$ cat config.mk
export PLATFORM = ihp-sg13g2
export DESIGN_NAME = mem_port_arbiter
export DESIGN_NICKNAME = d
export VERILOG_FILES = /design/src/rtl/mem_port_arbiter.sv
export SDC_FILE = /design/constraint.sdc
export NUM_CORES = 1
export LEC_CHECK = 0
export CAP_MARGIN = 5
export CORE_UTILIZATION = 60
export CTS_CLUSTER_DIAMETER = 50
export DETAILED_ROUTE_END_ITERATION = 8
export DONT_BUFFER_PORTS = 1
export PLACE_DENSITY = 0.79
export SETUP_SLACK_MARGIN = 0.4
export SLEW_MARGIN = 20
export SYNTH_ARGS = -nofsm -noshare
export SYNTH_HDL_FRONTEND = slang
export SYNTH_SLANG_ARGS = --single-unit
$ cat constraint.sdc
create_clock -name clk -period 2.25 [get_ports clk]
set_input_delay 0.225 -clock clk [delete_from_list [all_inputs] [get_ports clk]]
set_output_delay 0.225 -clock clk [all_outputs]
set_load 0.01 [all_outputs]
$ cat src/rtl/mem_port_arbiter.sv
// Single-port RAM arbiter shared by instruction fetch (IF) and load/store (LS).
// One access at a time: ISSUE (1 cycle) -> WAIT (RD_LAT cycles) -> RESP (1 cycle).
// LS has priority. A saturating starvation counter forces an IF win after
// MAX_STARVE consecutive losses while IF was requesting.
//
// Handshake: a requester raises *_req_i and holds it, with its address and data,
// until it sees *_gnt_o. *_gnt_o is a one-cycle pulse in the cycle the access is
// driven onto the RAM. *_rvalid_o is a one-cycle pulse exactly RD_LAT+1 cycles
// later, with *_rdata_o valid. For stores, ls_rdata_o is 0. Requester inputs are
// only looked at in the arbitration cycle (IDLE or RESP). A request withdrawn
// before its grant is simply forgotten.
module mem_port_arbiter #(
  parameter int AW         = 32,
  parameter int DW         = 32,
  parameter int RD_LAT     = 1,
  parameter int MAX_STARVE = 4
) (
  input  logic          clk,
  input  logic          reset,
  input  logic          if_req_i,
  input  logic [AW-1:0] if_addr_i,
  output logic          if_gnt_o,
  output logic          if_rvalid_o,
  output logic [DW-1:0] if_rdata_o,
  input  logic          ls_req_i,
  input  logic          ls_we_i,
  input  logic [AW-1:0] ls_addr_i,
  input  logic [DW-1:0] ls_wdata_i,
  output logic          ls_gnt_o,
  output logic          ls_rvalid_o,
  output logic [DW-1:0] ls_rdata_o,
  output logic          ram_we_o,
  output logic [AW-1:0] ram_addr_o,
  output logic [DW-1:0] ram_data_o,
  input  logic [DW-1:0] ram_data_i,
  output logic          busy_o,
  output logic [1:0]    dbg_state_o,
  output logic [3:0]    dbg_starve_o
);

  typedef enum logic [1:0] {
    S_IDLE  = 2'd0,
    S_ISSUE = 2'd1,
    S_WAIT  = 2'd2,
    S_RESP  = 2'd3
  } state_t;

  localparam logic [2:0] WAIT_LAST = 3'(RD_LAT - 1);
  localparam logic [3:0] STARVE_MAX = 4'(MAX_STARVE);

  state_t        r_state;
  logic [2:0]    r_wait_cnt;
  logic [3:0]    r_starve_cnt;
  logic          r_owner_ls;
  logic          r_owner_store;
  logic          r_if_gnt;
  logic          r_ls_gnt;
  logic          r_if_rvalid;
  logic          r_ls_rvalid;
  logic [DW-1:0] r_if_rdata;
  logic [DW-1:0] r_ls_rdata;
  logic          r_ram_we;
  logic [AW-1:0] r_ram_addr;
  logic [DW-1:0] r_ram_data;

  logic          w_any_req;
  logic          w_if_forced;
  logic          w_ls_win;
  logic          w_if_win;
  logic          w_ls_store;
  logic [3:0]    w_starve_nxt;

  // Arbitration decision and next starvation count, used only in IDLE/RESP.
  always_comb begin
    w_any_req    = if_req_i | ls_req_i;
    w_if_forced  = if_req_i & (r_starve_cnt == STARVE_MAX);
    w_ls_win     = ls_req_i & ~w_if_forced;
    w_if_win     = if_req_i & ~w_ls_win;
    w_ls_store   = w_ls_win & ls_we_i;
    w_starve_nxt = 4'd0;
    if (if_req_i && !w_if_win) begin
      w_starve_nxt = (r_starve_cnt == STARVE_MAX) ? r_starve_cnt : r_starve_cnt + 4'd1;
    end
  end

  // Access sequencer: arbitration, RAM drive, latency count and response capture.
  always_ff @(posedge clk or negedge reset) begin
    if (!reset) begin
      r_state       <= S_IDLE;
      r_wait_cnt    <= 3'd0;
      r_starve_cnt  <= 4'd0;
      r_owner_ls    <= 1'b0;
      r_owner_store <= 1'b0;
      r_if_gnt      <= 1'b0;
      r_ls_gnt      <= 1'b0;
      r_if_rvalid   <= 1'b0;
      r_ls_rvalid   <= 1'b0;
      r_if_rdata    <= '0;
      r_ls_rdata    <= '0;
      r_ram_we      <= 1'b0;
      r_ram_addr    <= '0;
      r_ram_data    <= '0;
    end else begin
      // Pulses last one cycle unless re-asserted below.
      r_if_gnt    <= 1'b0;
      r_ls_gnt    <= 1'b0;
      r_if_rvalid <= 1'b0;
      r_ls_rvalid <= 1'b0;
      r_ram_we    <= 1'b0;
      case (r_state)
        S_IDLE, S_RESP: begin
          r_starve_cnt <= w_starve_nxt;
          if (w_any_req) begin
            r_state       <= S_ISSUE;
            r_owner_ls    <= w_ls_win;
            r_owner_store <= w_ls_store;
            r_if_gnt      <= w_if_win;
            r_ls_gnt      <= w_ls_win;
            r_ram_we      <= w_ls_store;
            r_ram_addr    <= w_ls_win ? ls_addr_i : if_addr_i;
            r_ram_data    <= w_ls_store ? ls_wdata_i : '0;
          end else begin
            r_state <= S_IDLE;
          end
        end
        S_ISSUE: begin
          r_state    <= S_WAIT;
          r_wait_cnt <= 3'd0;
          r_ram_data <= '0;
        end
        S_WAIT: begin
          if (r_wait_cnt == WAIT_LAST) begin
            r_state <= S_RESP;
            if (r_owner_ls) begin
              r_ls_rdata  <= r_owner_store ? '0 : ram_data_i;
              r_ls_rvalid <= 1'b1;
            end else begin
              r_if_rdata  <= ram_data_i;
              r_if_rvalid <= 1'b1;
            end
          end else begin
            r_wait_cnt <= r_wait_cnt + 3'd1;
          end
        end
        default: r_state <= S_IDLE;
      endcase
    end
  end

  assign if_gnt_o     = r_if_gnt;
  assign ls_gnt_o     = r_ls_gnt;
  assign if_rvalid_o  = r_if_rvalid;
  assign ls_rvalid_o  = r_ls_rvalid;
  assign if_rdata_o   = r_if_rdata;
  assign ls_rdata_o   = r_ls_rdata;
  assign ram_we_o     = r_ram_we;
  assign ram_addr_o   = r_ram_addr;
  assign ram_data_o   = r_ram_data;
  assign busy_o       = (r_state != S_IDLE);
  assign dbg_state_o  = r_state;
  assign dbg_starve_o = r_starve_cnt;

endmodule

$ cat ihp-sg13g2_excerpts/config.mk
# Some lines of ihp-sg13g2/config.mk
# A value set with ?= is a default, which the design's own settings replace.
export DONT_USE_CELLS += \
sg13g2_lgcp_1 \
sg13g2_sighold \
sg13g2_slgcp_1 \
sg13g2_dfrbp_2
export CORE_MARGIN ?= 17.5
export PLACE_DENSITY ?= 0.65
export MIN_ROUTING_LAYER    ?= Metal2
export MAX_ROUTING_LAYER    ?= Metal5
$ cat ihp-sg13g2_excerpts/tech.lef
# Some lines of ihp-sg13g2/lef/sg13g2_tech.lef
LAYER Metal1
  TYPE ROUTING ;
  DIRECTION HORIZONTAL ;
  PITCH 0.42 ;
  WIDTH 0.16 ;
END Metal1
LAYER Metal2
  TYPE ROUTING ;
  DIRECTION VERTICAL ;
  PITCH 0.48 ;
  WIDTH 0.20 ;
END Metal2
LAYER Metal3
  TYPE ROUTING ;
  DIRECTION HORIZONTAL ;
  PITCH 0.42 ;
  WIDTH 0.20 ;
END Metal3
LAYER Metal4
  TYPE ROUTING ;
  DIRECTION VERTICAL ;
  PITCH 0.48 ;
  WIDTH 0.20 ;
END Metal4
LAYER Metal5
  TYPE ROUTING ;
  DIRECTION HORIZONTAL ;
  PITCH 0.42 ;
  WIDTH 0.20 ;
END Metal5
# Some lines of ihp-sg13g2/lef/sg13g2_stdcell.lef
SITE CoreSite
  CLASS CORE ;
  SIZE 0.48 BY 3.78 ;
END CoreSite
$ cat ihp-sg13g2_excerpts/setRC.tcl
# Some lines of ihp-sg13g2/setRC.tcl
# Resistance in kohm and capacitance in pF, per um of wire. Final timing uses extracted values instead.
set_layer_rc -layer Metal2 -resistance 2.53519E-03 -capacitance 1.69121E-04
set_layer_rc -layer Metal3 -resistance 1.54329E-03 -capacitance 1.82832E-04
set_layer_rc -layer Metal4 -resistance 6.31424E-04 -capacitance 1.66454E-04
set_layer_rc -layer Metal5 -resistance 6.84051E-04 -capacitance 8.57431E-05
set_wire_rc -signal -resistance 2.07259E-03 -capacitance 1.73072E-04
set_wire_rc -clock -resistance 2.48603E-03 -capacitance 1.44812E-04
$ cat ihp-sg13g2_excerpts/cells.lib
/* Excerpt of the cell library that the flow read, with its values unchanged. Cells: for some kinds
   of gate, the type with the most total area after synthesis of run 1. It also covers part of the
   worst setup path after synthesis of run 1. Delay tables are given for some arcs of that path.
   Further tables are examples, with their first few index points only. Everything else is left out.
   */
/* ihp-sg13g2/lib/sg13g2_stdcell_typ_1p20V_25C.lib */
library (sg13g2_stdcell_typ_1p20V_25C) {
  delay_model : table_lookup;
  capacitive_load_unit (1,pf);
  leakage_power_unit : "1pW";
  time_unit : "1ns";
  voltage_unit : "1V";
  input_threshold_pct_fall : 50;
  input_threshold_pct_rise : 50;
  nom_temperature : 25;
  nom_voltage : 1.2;
  output_threshold_pct_fall : 50;
  output_threshold_pct_rise : 50;
  slew_lower_threshold_pct_fall : 20;
  slew_lower_threshold_pct_rise : 20;
  slew_upper_threshold_pct_fall : 80;
  slew_upper_threshold_pct_rise : 80;
  operating_conditions (sg13g2_stdcell_typ_1p20V_25C) {
    process : 1;
    temperature : 25;
    voltage : 1.2;
  }
  power_lut_template (POWER_7x7ds1) {
    variable_1 : input_transition_time;
    variable_2 : total_output_net_capacitance;
  }
  lu_table_template (TIMING_DELAY_7x7ds1) {
    variable_1 : input_net_transition;
    variable_2 : total_output_net_capacitance;
  }
  power_lut_template (passive_POWER_7x1ds1) {
    variable_1 : input_transition_time;
  }
  cell (sg13g2_buf_8) {
    area : 23.5872;
    pin (X) {
      direction : "output";
      function : "A";
      max_capacitance : 2.4;
      timing () {
        related_pin : "A";
        timing_sense : positive_unate;
        timing_type : combinational;
        cell_fall (TIMING_DELAY_7x7ds1) {
          index_1 ("0.0186, 0.0966, 0.174, 0.3294, 0.6408, 1.263, 2.5074");
          index_2 ("0.001, 0.1872, 0.312, 0.5184, 0.864, 1.44, 2.4");
          values ( \
            "0.0630408, 0.128584, 0.164302, 0.222447, 0.319423, 0.480942, 0.749679", \
            "0.100198, 0.166951, 0.202729, 0.260967, 0.357986, 0.519298, 0.787991", \
            "0.124937, 0.193854, 0.229647, 0.287936, 0.384826, 0.546217, 0.814808", \
            "0.160674, 0.234479, 0.270332, 0.328381, 0.425315, 0.58644, 0.855168", \
            "0.209615, 0.292884, 0.329405, 0.386781, 0.483137, 0.643491, 0.912004", \
            "0.270826, 0.368124, 0.405768, 0.465241, 0.5607, 0.720198, 0.98756", \
            "0.347584, 0.465706, 0.509064, 0.569767, 0.666411, 0.82741, 1.09411" \
          );
        }
      }
    }
    pin (A) {
      direction : "input";
      capacitance : 0.00856578;
    }
  }
  cell (sg13g2_dfrbpq_1) {
    area : 48.9888;
    cell_leakage_power : 510.516;
    pin (Q) {
      direction : "output";
      function : "IQ";
      max_capacitance : 0.3;
    }
    pin (CLK) {
      direction : "input";
      capacitance : 0.00276968;
      internal_power () {
        rise_power (passive_POWER_7x1ds1) {
          index_1 ("0.0186, 0.0966");
          values ( \
            "0.0110468, 0.0106605" \
          );
        }
      }
    }
    pin (D) {
      direction : "input";
      capacitance : 0.00141962;
    }
    pin (RESET_B) {
      direction : "input";
      capacitance : 0.00508666;
    }
    ff (IQ,IQN) {
      clear : "RESET_B'";
      clocked_on : "CLK";
      next_state : "D";
    }
  }
  cell (sg13g2_inv_1) {
    area : 5.4432;
    cell_leakage_power : 63.0032;
    pin (Y) {
      direction : "output";
      function : "!(A)";
      max_capacitance : 0.3;
    }
    pin (A) {
      direction : "input";
      capacitance : 0.00286745;
    }
  }
  cell (sg13g2_mux2_1) {
    area : 18.144;
    cell_leakage_power : 246.339;
    pin (X) {
      direction : "output";
      function : "(!S*A0)+(S*A1)";
      max_capacitance : 0.3;
      internal_power () {
        related_pin : "S";
        rise_power (POWER_7x7ds1) {
          index_1 ("0.0186, 0.0966, 0.174");
          index_2 ("0.001, 0.0234, 0.039");
          values ( \
            "0.00907677, 0.00945737, 0.00948487", \
            "0.00898543, 0.00934673, 0.00940513", \
            "0.00895423, 0.00924473, 0.00930633" \
          );
        }
      }
    }
    pin (A0) {
      direction : "input";
      capacitance : 0.00278055;
    }
    pin (A1) {
      direction : "input";
      capacitance : 0.00288461;
    }
    pin (S) {
      direction : "input";
      capacitance : 0.00505031;
    }
  }
  cell (sg13g2_nand2_1) {
    area : 7.2576;
    cell_leakage_power : 81.2456;
    pin (Y) {
      direction : "output";
      function : "!(A*B)";
      max_capacitance : 0.3;
    }
    pin (A) {
      direction : "input";
      capacitance : 0.00288593;
    }
    pin (B) {
      direction : "input";
      capacitance : 0.00297812;
    }
  }
  cell (sg13g2_nand3_1) {
    area : 9.072;
    pin (Y) {
      direction : "output";
      function : "!(A*B*C)";
      max_capacitance : 0.3;
      timing () {
        related_pin : "C";
        timing_sense : negative_unate;
        timing_type : combinational;
        cell_fall (TIMING_DELAY_7x7ds1) {
          index_1 ("0.0186, 0.0966, 0.174, 0.3294, 0.6408, 1.263, 2.5074");
          index_2 ("0.001, 0.0234, 0.039, 0.0648, 0.108, 0.18, 0.3");
          values ( \
            "0.0571511, 0.192513, 0.285443, 0.439264, 0.696317, 1.12471, 1.839", \
            "0.0828929, 0.223763, 0.317191, 0.471129, 0.728545, 1.15743, 1.87152", \
            "0.099889, 0.250183, 0.344842, 0.499122, 0.756678, 1.18554, 1.8998", \
            "0.123249, 0.295429, 0.395541, 0.55316, 0.811579, 1.24064, 1.95658", \
            "0.153729, 0.37037, 0.482429, 0.65214, 0.919915, 1.35218, 2.06685", \
            "0.191117, 0.4857, 0.621321, 0.817591, 1.11162, 1.56554, 2.29138", \
            "0.248953, 0.650458, 0.832689, 1.07665, 1.42319, 1.93123, 2.70611" \
          );
        }
      }
    }
    pin (A) {
      direction : "input";
      capacitance : 0.00287977;
    }
    pin (B) {
      direction : "input";
      capacitance : 0.00300949;
    }
    pin (C) {
      direction : "input";
      capacitance : 0.00297917;
    }
  }
  cell (sg13g2_o21ai_1) {
    area : 9.072;
    cell_leakage_power : 126.64;
    pin (Y) {
      direction : "output";
      function : "!((A1+A2)*B1)";
      max_capacitance : 0.3;
      timing () {
        related_pin : "A2";
        timing_sense : negative_unate;
        timing_type : combinational;
        cell_rise (TIMING_DELAY_7x7ds1) {
          index_1 ("0.0186, 0.0966, 0.174, 0.3294, 0.6408, 1.263, 2.5074");
          index_2 ("0.001, 0.0234, 0.039, 0.0648, 0.108, 0.18, 0.3");
          values ( \
            "0.0584838, 0.216364, 0.323736, 0.501108, 0.797254, 1.29094, 2.11355", \
            "0.0878974, 0.251992, 0.359716, 0.537206, 0.834034, 1.32767, 2.1505", \
            "0.108542, 0.286795, 0.394957, 0.572486, 0.869307, 1.3633, 2.186", \
            "0.138326, 0.351492, 0.466028, 0.646014, 0.942668, 1.43697, 2.25916", \
            "0.182284, 0.454787, 0.590403, 0.787454, 1.09313, 1.58775, 2.4096", \
            "0.246029, 0.602823, 0.773941, 1.01491, 1.36082, 1.8818, 2.7062", \
            "0.341258, 0.812032, 1.03885, 1.34698, 1.78162, 2.39048, 3.28783" \
          );
        }
      }
    }
    pin (A1) {
      direction : "input";
      capacitance : 0.00337155;
    }
    pin (A2) {
      direction : "input";
      capacitance : 0.0033406;
    }
    pin (B1) {
      direction : "input";
      capacitance : 0.00320963;
    }
  }
}
# Use of the excerpt's cells after synthesis of run 1
# synth_cell_usage
lib_cell,count,total_area_um2
dfrbpq_1,144,7054.4
mux2_1,64,1161.2
o21ai_1,109,988.8
nand2_1,136,987.0
inv_1,70,381.0
buf_8,4,94.3
nand3_1,4,36.3
types not in the excerpt (20),215,2127.0
all cells,746,12830.2

# Worst setup path after synthesis of run 1, arc by arc
# OpenSTA, ideal clock, no wires.
# synth_launch
kind,register to register
launch_clk_at_ns,0.0000
# synth_arcs
lib_cell,pins,edge_in_out,in_slew_ns,load_cap_pF,cell_delay_ns
dfrbpq_1,CLK to Q,rise to rise,0.0000,0.0273,0.2234
buf_16,A to X,rise to rise,0.1189,0.0297,0.1065
xnor2_1,B to Y,rise to rise,0.0261,0.0235,0.1845
nand3_1,C to Y,rise to fall,0.2216,0.0026,0.1180
a21o_1,B1 to X,fall to fall,0.0639,0.0084,0.1304
buf_8,A to X,fall to fall,0.0436,0.0629,0.0969
buf_16,A to X,fall to fall,0.0395,0.0315,0.0785
o21ai_1,A2 to Y,fall to rise,0.0226,0.0014,0.0629
# synth_capture
arrival_ns,1.0011
required_ns,2.1240
path_slack_ns,1.1229

==> metrics.md, run 1 <==
| Metric | Value |
|---|---|
| Status | `finished with violations` |
| Violated checks | `negative hold slack, max-fanout violations` |
| Max Slew Vio Count | `0` |
| Syn. warnings | `1` |
| Total CTS buffers | `49` |
| Post-route clock period utilization | `73.2%` |
| Synth unique cells | `27` |
| Initial antenna violation count | `0` |
| Setup_tns | `0 ns` |
| Top cells by count, synth | `dfrbpq_1, nand2_1, o21ai_1, inv_1, nand2b_1` |
| Post-Route WL | `30.6 mm` |
| P_leak | `499 nW` |
| Worst Hold Class | `input port to async pin` |
| Critical R2R Capture | `if_rdata_o[15]$_DFFE_PN0P_` |
| CP Class | `flop to flop` |
| Final worst slack | `0.603 ns` |
| DP HPWL | `20.4 mm` |
| Worst slew margin | `78.0%` |
| Sequential area share after synthesis | `55.0%` |
| Clk pin slew, worst setup/hold paths | `0.03 ns` |
| First-pass GRT wire length | `45.3 mm` |
| Initial Util | `61.2%` |
| Crit path launch | `dbg_state_o[1]$_DFFE_PN0P_` |
| Count leader, synth | `dfrbpq_1` |
| Nature of the critical path endpoint | `flop` |
| Hold slack | `-0.0177 ns` |
| Total GRT Usage | `12.3%` |
| Tap Cells | `0` |
| Vias in the first global route | `5605` |
| Maximum capacitance violations | `0` |
| Antenna Cells | `0` |
| WP data arrival | `1.89 ns` |
| # rows | `38` |
| Delay of the slowest cell on the worst path | `0.45 ns` |
| Critical path launch point type | `flop` |
| Area leader, netlist | `dfrbpq_1` |
| NumNets Final | `1008` |
| H-tree levels | `5` |
| Synth top area cells | `dfrbpq_1, mux2_1, o21ai_1` |
| Clock insertion delay at the later pin of the skew report | `0.37 ns` |
| RR Startpoint | `dbg_state_o[1]$_DFFE_PN0P_` |
| CTS root buf | `buf_8` |
| DR WL Metal3 | `12.4 mm` |
| Worst reg2reg path depth | `5` |
| Pre-CTS setup slack | `0.712 ns` |
| RSZ-0062 raised after global routing | `false` |
| Flop2flop setup slack | `0.60 ns` |
| Total congestion overflow | `0` |
| Share of layout cells above drive strength 1 | `6.52%` |
| Worst Setup EP | `if_rdata_o[15]$_DFFE_PN0P_` |
| Setup Viol. Count Final | `0` |
| Max Root-Sink Buffers | `3` |
| Most used DFF post-synth | `dfrbpq_1` |
| Antenna Nets Post-Route | `0` |
| Residual DRC | `0` |
| DRT Metal2 WL | `16.6 mm` |
| Syn_area_per_cell | `17.2 µm²` |
| First-pass DRT Iterations | `5` |
| Fmax | `607 MHz` |
| Post-synth top area share | `55.0%` |
| Syn_nets | `879` |
| Synth Instances | `746` |
| Vias per inst | `6.60` |
| Routability Congestion | `0.575` |
| Clock Sinks | `144` |
| DR WL Metal4 | `1.59 mm` |
| VDD IR max | `10.9 mV` |
| Post-Syn Area | `12800 µm²` |
| Hold Buf Count CTS | `70` |
| Clock Skew | `0.0101 ns` |
| Critical path, cell by cell | `nor2b_1 -> nand3_1 -> nor2_1 -> buf_1 -> mux2_1` |
| Post-cts resize count | `0` |
| Port bufs | `0` |
| Crit Path Max Fanout | `8` |
| Die Ht | `181 µm` |
| Die width | `181 µm` |
| Power per cell area | `700 nW/µm²` |
| Number of synthesized register bits | `144` |
| Final Hold Viols | `33` |
| Via count | `5865` |
| Core area | `21000 µm²` |
| Tightest Pin Transition | `0.551 ns` |
| Area grow syn2layout | `19.4%` |
| Iter 0 DRT Violations | `506` |
| WP data required | `2.49 ns` |
| I/O pin cnt | `273` |
| Wire per inst | `34.4 µm` |
| CP max-delay cell | `nor2_1` |
| Pins over their fanout limit | `1` |
| Full die area | `32800 µm²` |
| Min cycle time layout | `1.65 ns` |
| Largest net degree at the start of global routing | `139` |
| TritonCTS clock tree | `done` |
| Setup Buffers After CTS | `0` |
## kinds of logic (layout without fill, tap and decap cells)
family,Yosys count,in the layout,share of synthesized area [%]
AOI/OAI and AO/OA,148,148,11.0
DFF,144,144,55.0
and+or+nand+nor,263,263,16.2
xor gates and xnor gates,1,1,0.113
muxes,64,64,9.05
buffers and inverters,126,269,8.63
## flip-flops by register name (all words and copies together), names as in the netlist, 2 cells and up
register and count:
dbg_starve_o 4, dbg_state_o 2, if_rdata_o 32, ls_rdata_o 32
r_wait_cnt 3, ram_addr_o 32, ram_data_o 32
## worst min path at each step
stage                                      endpoint  slack (ns)  cells after the start
after floorplan              r_owner_ls$_DFFE_PN0P_        0.27                      2
after CTS                 ram_data_o[2]$_DFFE_PN0P_        0.03                      0
after global placement       r_owner_ls$_DFFE_PN0P_        0.29                      2
final                     ram_data_o[2]$_DFFE_PN0P_       -0.02                      0
after global routing      ram_data_o[2]$_DFFE_PN0P_        0.02                      0
after detailed placement     r_owner_ls$_DFFE_PN0P_        0.30                      2
## layout make-up
type	instances	area, µm²
Sequential cell	144	7050
Clock buffer	49	1500
Timing Repair Buffer	133	1620
Inverter	71	388
Multi-Input combinational cell	476	4670
Fill cell	804	5630
Clock inverter	16	87.1
## report_power, final
| group | switching (mW) | internal, mW | total [mW] |
|---|---|---|---|
| sequential | 0.817 | 4.96 | 5.78 |
| combinational | 0.992 | 0.861 | 1.85 |
| clock | 0.961 | 2.13 | 3.09 |
## per-stage QoR
step	hold WS [ns]	total power [mW]	util, %	std cells	area, µm²
3_3_place_gp	0.292	7.37	60.1	754	12600
4_1_cts	0.0302	10.6	73.1	889	15300
6_report	-0.0177	10.7	73.1	889	15300
3_5_place_dp	0.303	7.48	60.1	754	12600
5_1_grt	0.0245	11.2	73.1	889	15300
2_1_floorplan	0.274	7.02	-	746	12800
## per-layer routing
metal | share of wire, % | track usage [%] | vias up
Metal3 | 40 | 17.1 | 217
Metal4 | 5.2 | 0.642 | 4
Metal1 | - | - | 2825
Metal2 | 54 | 33.4 | 2819
Metal5 | 0.020 | 0 | -
## worst max-delay path, delay by kind of cell, from the launching register on
kind,cells,cell delay (ns)
buffers and inverters,1,0.30
flip-flops,1,0.26
multiplexers,1,0.23
AND/OR/NAND/NOR,3,0.73
## placed cells by master, fill, tap and decap left out, types with 33 or more instances in the layout
cell type and n:
nand2b_1 68, buf_1 57, dfrbpq_1 144, nand2_1 136, a22oi_1 33, nor2_1 40, buf_8 33, o21ai_1 109
dlygate4sd3_1 70, mux2_1 64, inv_1 86
Power figures use the tool's default switching activity.
==> run 2, diff against run 1 <==
- clock period: 2.25 -> 1.7 ns (I/O delays scaled with it)
==> metrics.md, run 2 (same netlist as run 1, synthesis figures left out) <==
| Metric | Value |
|---|---|
| Total CTS buffers | `49 (unchanged)` |
| Die Ht | `181 µm (unchanged)` |
| P_leak | `486 nW (-2.7%)` |
| Total congestion overflow | `0 (unchanged)` |
| Fmax | `809 MHz (+33%)` |
| Max Slew Vio Count | `0 (unchanged)` |
| Clock insertion delay at the later pin of the skew report | `0.37 ns (about the same)` |
| Port bufs | `0 (unchanged)` |
| DP HPWL | `20.7 mm (+1.3%)` |
| Crit Path Max Fanout | `6 (-2)` |
| Area of the multi-input gates | `4680 µm² (+0.19%)` |
| Largest net degree at the start of global routing | `145 (+4.3%)` |
| Pwr Total | `14.3 mW (+33%)` |
| Core area | `21000 µm² (unchanged)` |
| Area grow syn2layout | `21.9%` |
| CTS root buf | `buf_8` |
| Power per cell area | `914 nW/µm² (+31%)` |
| Clk pin slew, worst setup/hold paths | `0.03 ns (about the same)` |
| Post-route clock period utilization | `72.7% (-0.47 points)` |
| Max Root-Sink Buffers | `3 (unchanged)` |
| TritonCTS clock tree | `done` |
| Commonest non-fill, non-tap cell in the layout | `dfrbpq_1` |
| Initial antenna violation count | `0 (unchanged)` |
| RR Startpoint | `dbg_state_o[1]$_DFFE_PN0P_` |
| Routability Congestion | `0.573 (-0.45%)` |
| Full die area | `32800 µm² (unchanged)` |
| CP Class | `flop to flop` |
| Min cycle time layout | `1.24 ns (-0.411 ns)` |
| Hold slack | `-0.0654 ns (-0.0477 ns)` |
| Via count | `5968 (+1.8%)` |
| Critical path launch point type | `flop` |
| # rows | `38 (unchanged)` |
| Initial Util | `61.2% (unchanged)` |
| Final worst slack | `0.463 ns (-0.139 ns)` |
| Critical R2R Capture | `if_rdata_o[3]$_DFFE_PN0P_` |
| Commonest non-fill, non-tap cells in the layout | `dfrbpq_1, nand2_1, o21ai_1, inv_1, dlygate4sd3_1` |
| Worst reg2reg path depth | `5 (unchanged)` |
| VDD IR max | `13.1 mV (+20%)` |
| Share of layout cells above drive strength 1 | `8.90% (+2.4 points)` |
| Antenna Nets Post-Route | `0 (unchanged)` |
| Maximum capacitance violations | `0 (unchanged)` |
| Post-Route WL | `31.7 mm (+3.8%)` |
| WP data required | `1.94 ns (-0.55 ns)` |
| FF+latch area | `7060 µm² (about the same)` |
| Pre-CTS setup slack | `0.304 ns (-0.408 ns)` |
| Iter 0 DRT Violations | `502 (-0.79%)` |
| Logic pwr share | `18.1% (+0.8 points)` |
| First-pass GRT wire length | `46.7 mm (+3.1%)` |
| Total GRT Usage | `12.6% (+0.34 points)` |
| Flop2flop setup slack | `0.46 ns (-0.14 ns)` |
| Final Hold Viols | `86 (+160%)` |
| Setup Viol. Count Final | `0 (unchanged)` |
| Nature of the critical path endpoint | `flop` |
| Pins over their fanout limit | `2 (+1)` |
| Clock Sinks | `144 (unchanged)` |
| Residual DRC | `0 (unchanged)` |
| Sequential Power Share | `53.5% (-0.4 points)` |
| Sw Ratio | `25.9% (about the same)` |
| Internal | `10.6 mW (+33%)` |
| Vias per inst | `6.56 (-0.59%)` |
| Tap Cells | `0 (unchanged)` |
| Antenna Cells | `0 (unchanged)` |
| Sw Pwr | `3.69 mW (+33%)` |
| Setup_tns | `0 ns (unchanged)` |
| I/O pin cnt | `273 (unchanged)` |
| First-pass DRT Iterations | `5 (unchanged)` |
| Violated checks | `negative hold slack, max-fanout violations` |
| RSZ-0062 raised after global routing | `true` |
| Die width | `181 µm (unchanged)` |
| Clock Power Share | `28.4% (-0.4 points)` |
| Fillers | `774 (-3.7%)` |
| Wire per inst | `34.9 µm (+1.4%)` |
| WP data arrival | `1.48 ns (-0.41 ns)` |
| Tightest Pin Transition | `0.576 ns (+0.0246 ns)` |
| Worst slew margin | `77.0% (-0.98 points)` |
| Worst Hold Class | `input port to async pin` |
| NumNets Final | `1029 (+2.1%)` |
| Clock Skew | `0.00772 ns (-0.00236 ns)` |
| Status | `finished with violations` |
| H-tree levels | `5 (unchanged)` |
| Vias in the first global route | `5893 (+5.1%)` |
==> run 2: changes by cell type in the layout (fill, tap and decap cells not counted), moves of 2 or more <==
cell,change
buf_1,-9
buf_2,+17
dfrbpq_1,-2
dlygate4sd3_1,+12
dfrbpq_2,+2
==> run 2: layout make-up <==
class,instances,area share [%]
inverters,71,2.48
clock buffers,49,9.62
flip-flops and latches,144,45.1
clock inverters,16,0.557
repair buffers,154,12.3
multi-input cells,476,29.9
==> run 2: timing repair <==
| item | in CTS | in global routing |
|---|---|---|
| hold buffers | 77 | 5 |
| gates resized for setup | 7 | 16 |
| endpoints found under the setup margin | 80 | 82 |
| pin swaps | 1 | 1 |
| setup buffers | 2 | 2 |
| endpoints found under the hold margin | 180 | 23 |
==> run 2: power by group through the flow <==
stage | Combinational [mW] | Sequential [mW] | Clock [mW]
finish | 2.58 | 7.65 | 4.06
global route | 2.86 | 7.78 | 4.26
CTS | 2.43 | 7.66 | 4.06
detailed placement | 2.26 | 7.66 | 0
global placement | 2.12 | 7.64 | 0
floorplan | 2.06 | 7.24 | 0
==> run 2: per-stage QoR <==
step	std cells	util, %	area [µm²]
after global routing	910	74.6	15600
after CTS	903	74.0	15500
after detailed placement	759	60.2	12600
after floorplan	746	-	12800
after global placement	759	60.2	12600
final	910	74.6	15600
==> run 2: worst max-delay path by stage <==
| stage | end | cells past startpoint | from | slack [ns] |
|---|---|---|---|---|
| floorplan | ram_data_o[10]$_DFFE_PN0P_ | 7 | dbg_state_o[0]$_DFFE_PN0P_ | 0.57 |
| global placement | ram_data_o[25]$_DFFE_PN0P_ | 6 | dbg_state_o[1]$_DFFE_PN0P_ | 0.35 |
| detailed placement | ram_data_o[4]$_DFFE_PN0P_ | 6 | dbg_state_o[1]$_DFFE_PN0P_ | 0.30 |
| CTS | ram_addr_o[29]$_DFFE_PN0P_ | 6 | dbg_starve_o[2]$_DFFE_PN0P_ | 0.40 |
| global route | ram_addr_o[29]$_DFFE_PN0P_ | 7 | dbg_starve_o[3]$_DFFE_PN0P_ | 0.36 |
| finish | if_rdata_o[3]$_DFFE_PN0P_ | 5 | dbg_state_o[1]$_DFFE_PN0P_ | 0.46 |
==> run 2: per-layer routing <==
metal	track usage, %	up-vias	wire (µm)
Metal5	0	-	0
Metal4	0.957	0	1840
Metal3	17.1	255	12800
Metal2	34.6	2855	17100
Metal1	-	2858	-
==> run 2: worst max-delay path, cell delays in order (launching register included) <==
cell	delay, ns
dfrbpq_2	0.23
nor2b_2	0.14
nand3_1	0.13
nor2_2	0.18
buf_1	0.21
mux2_1	0.22
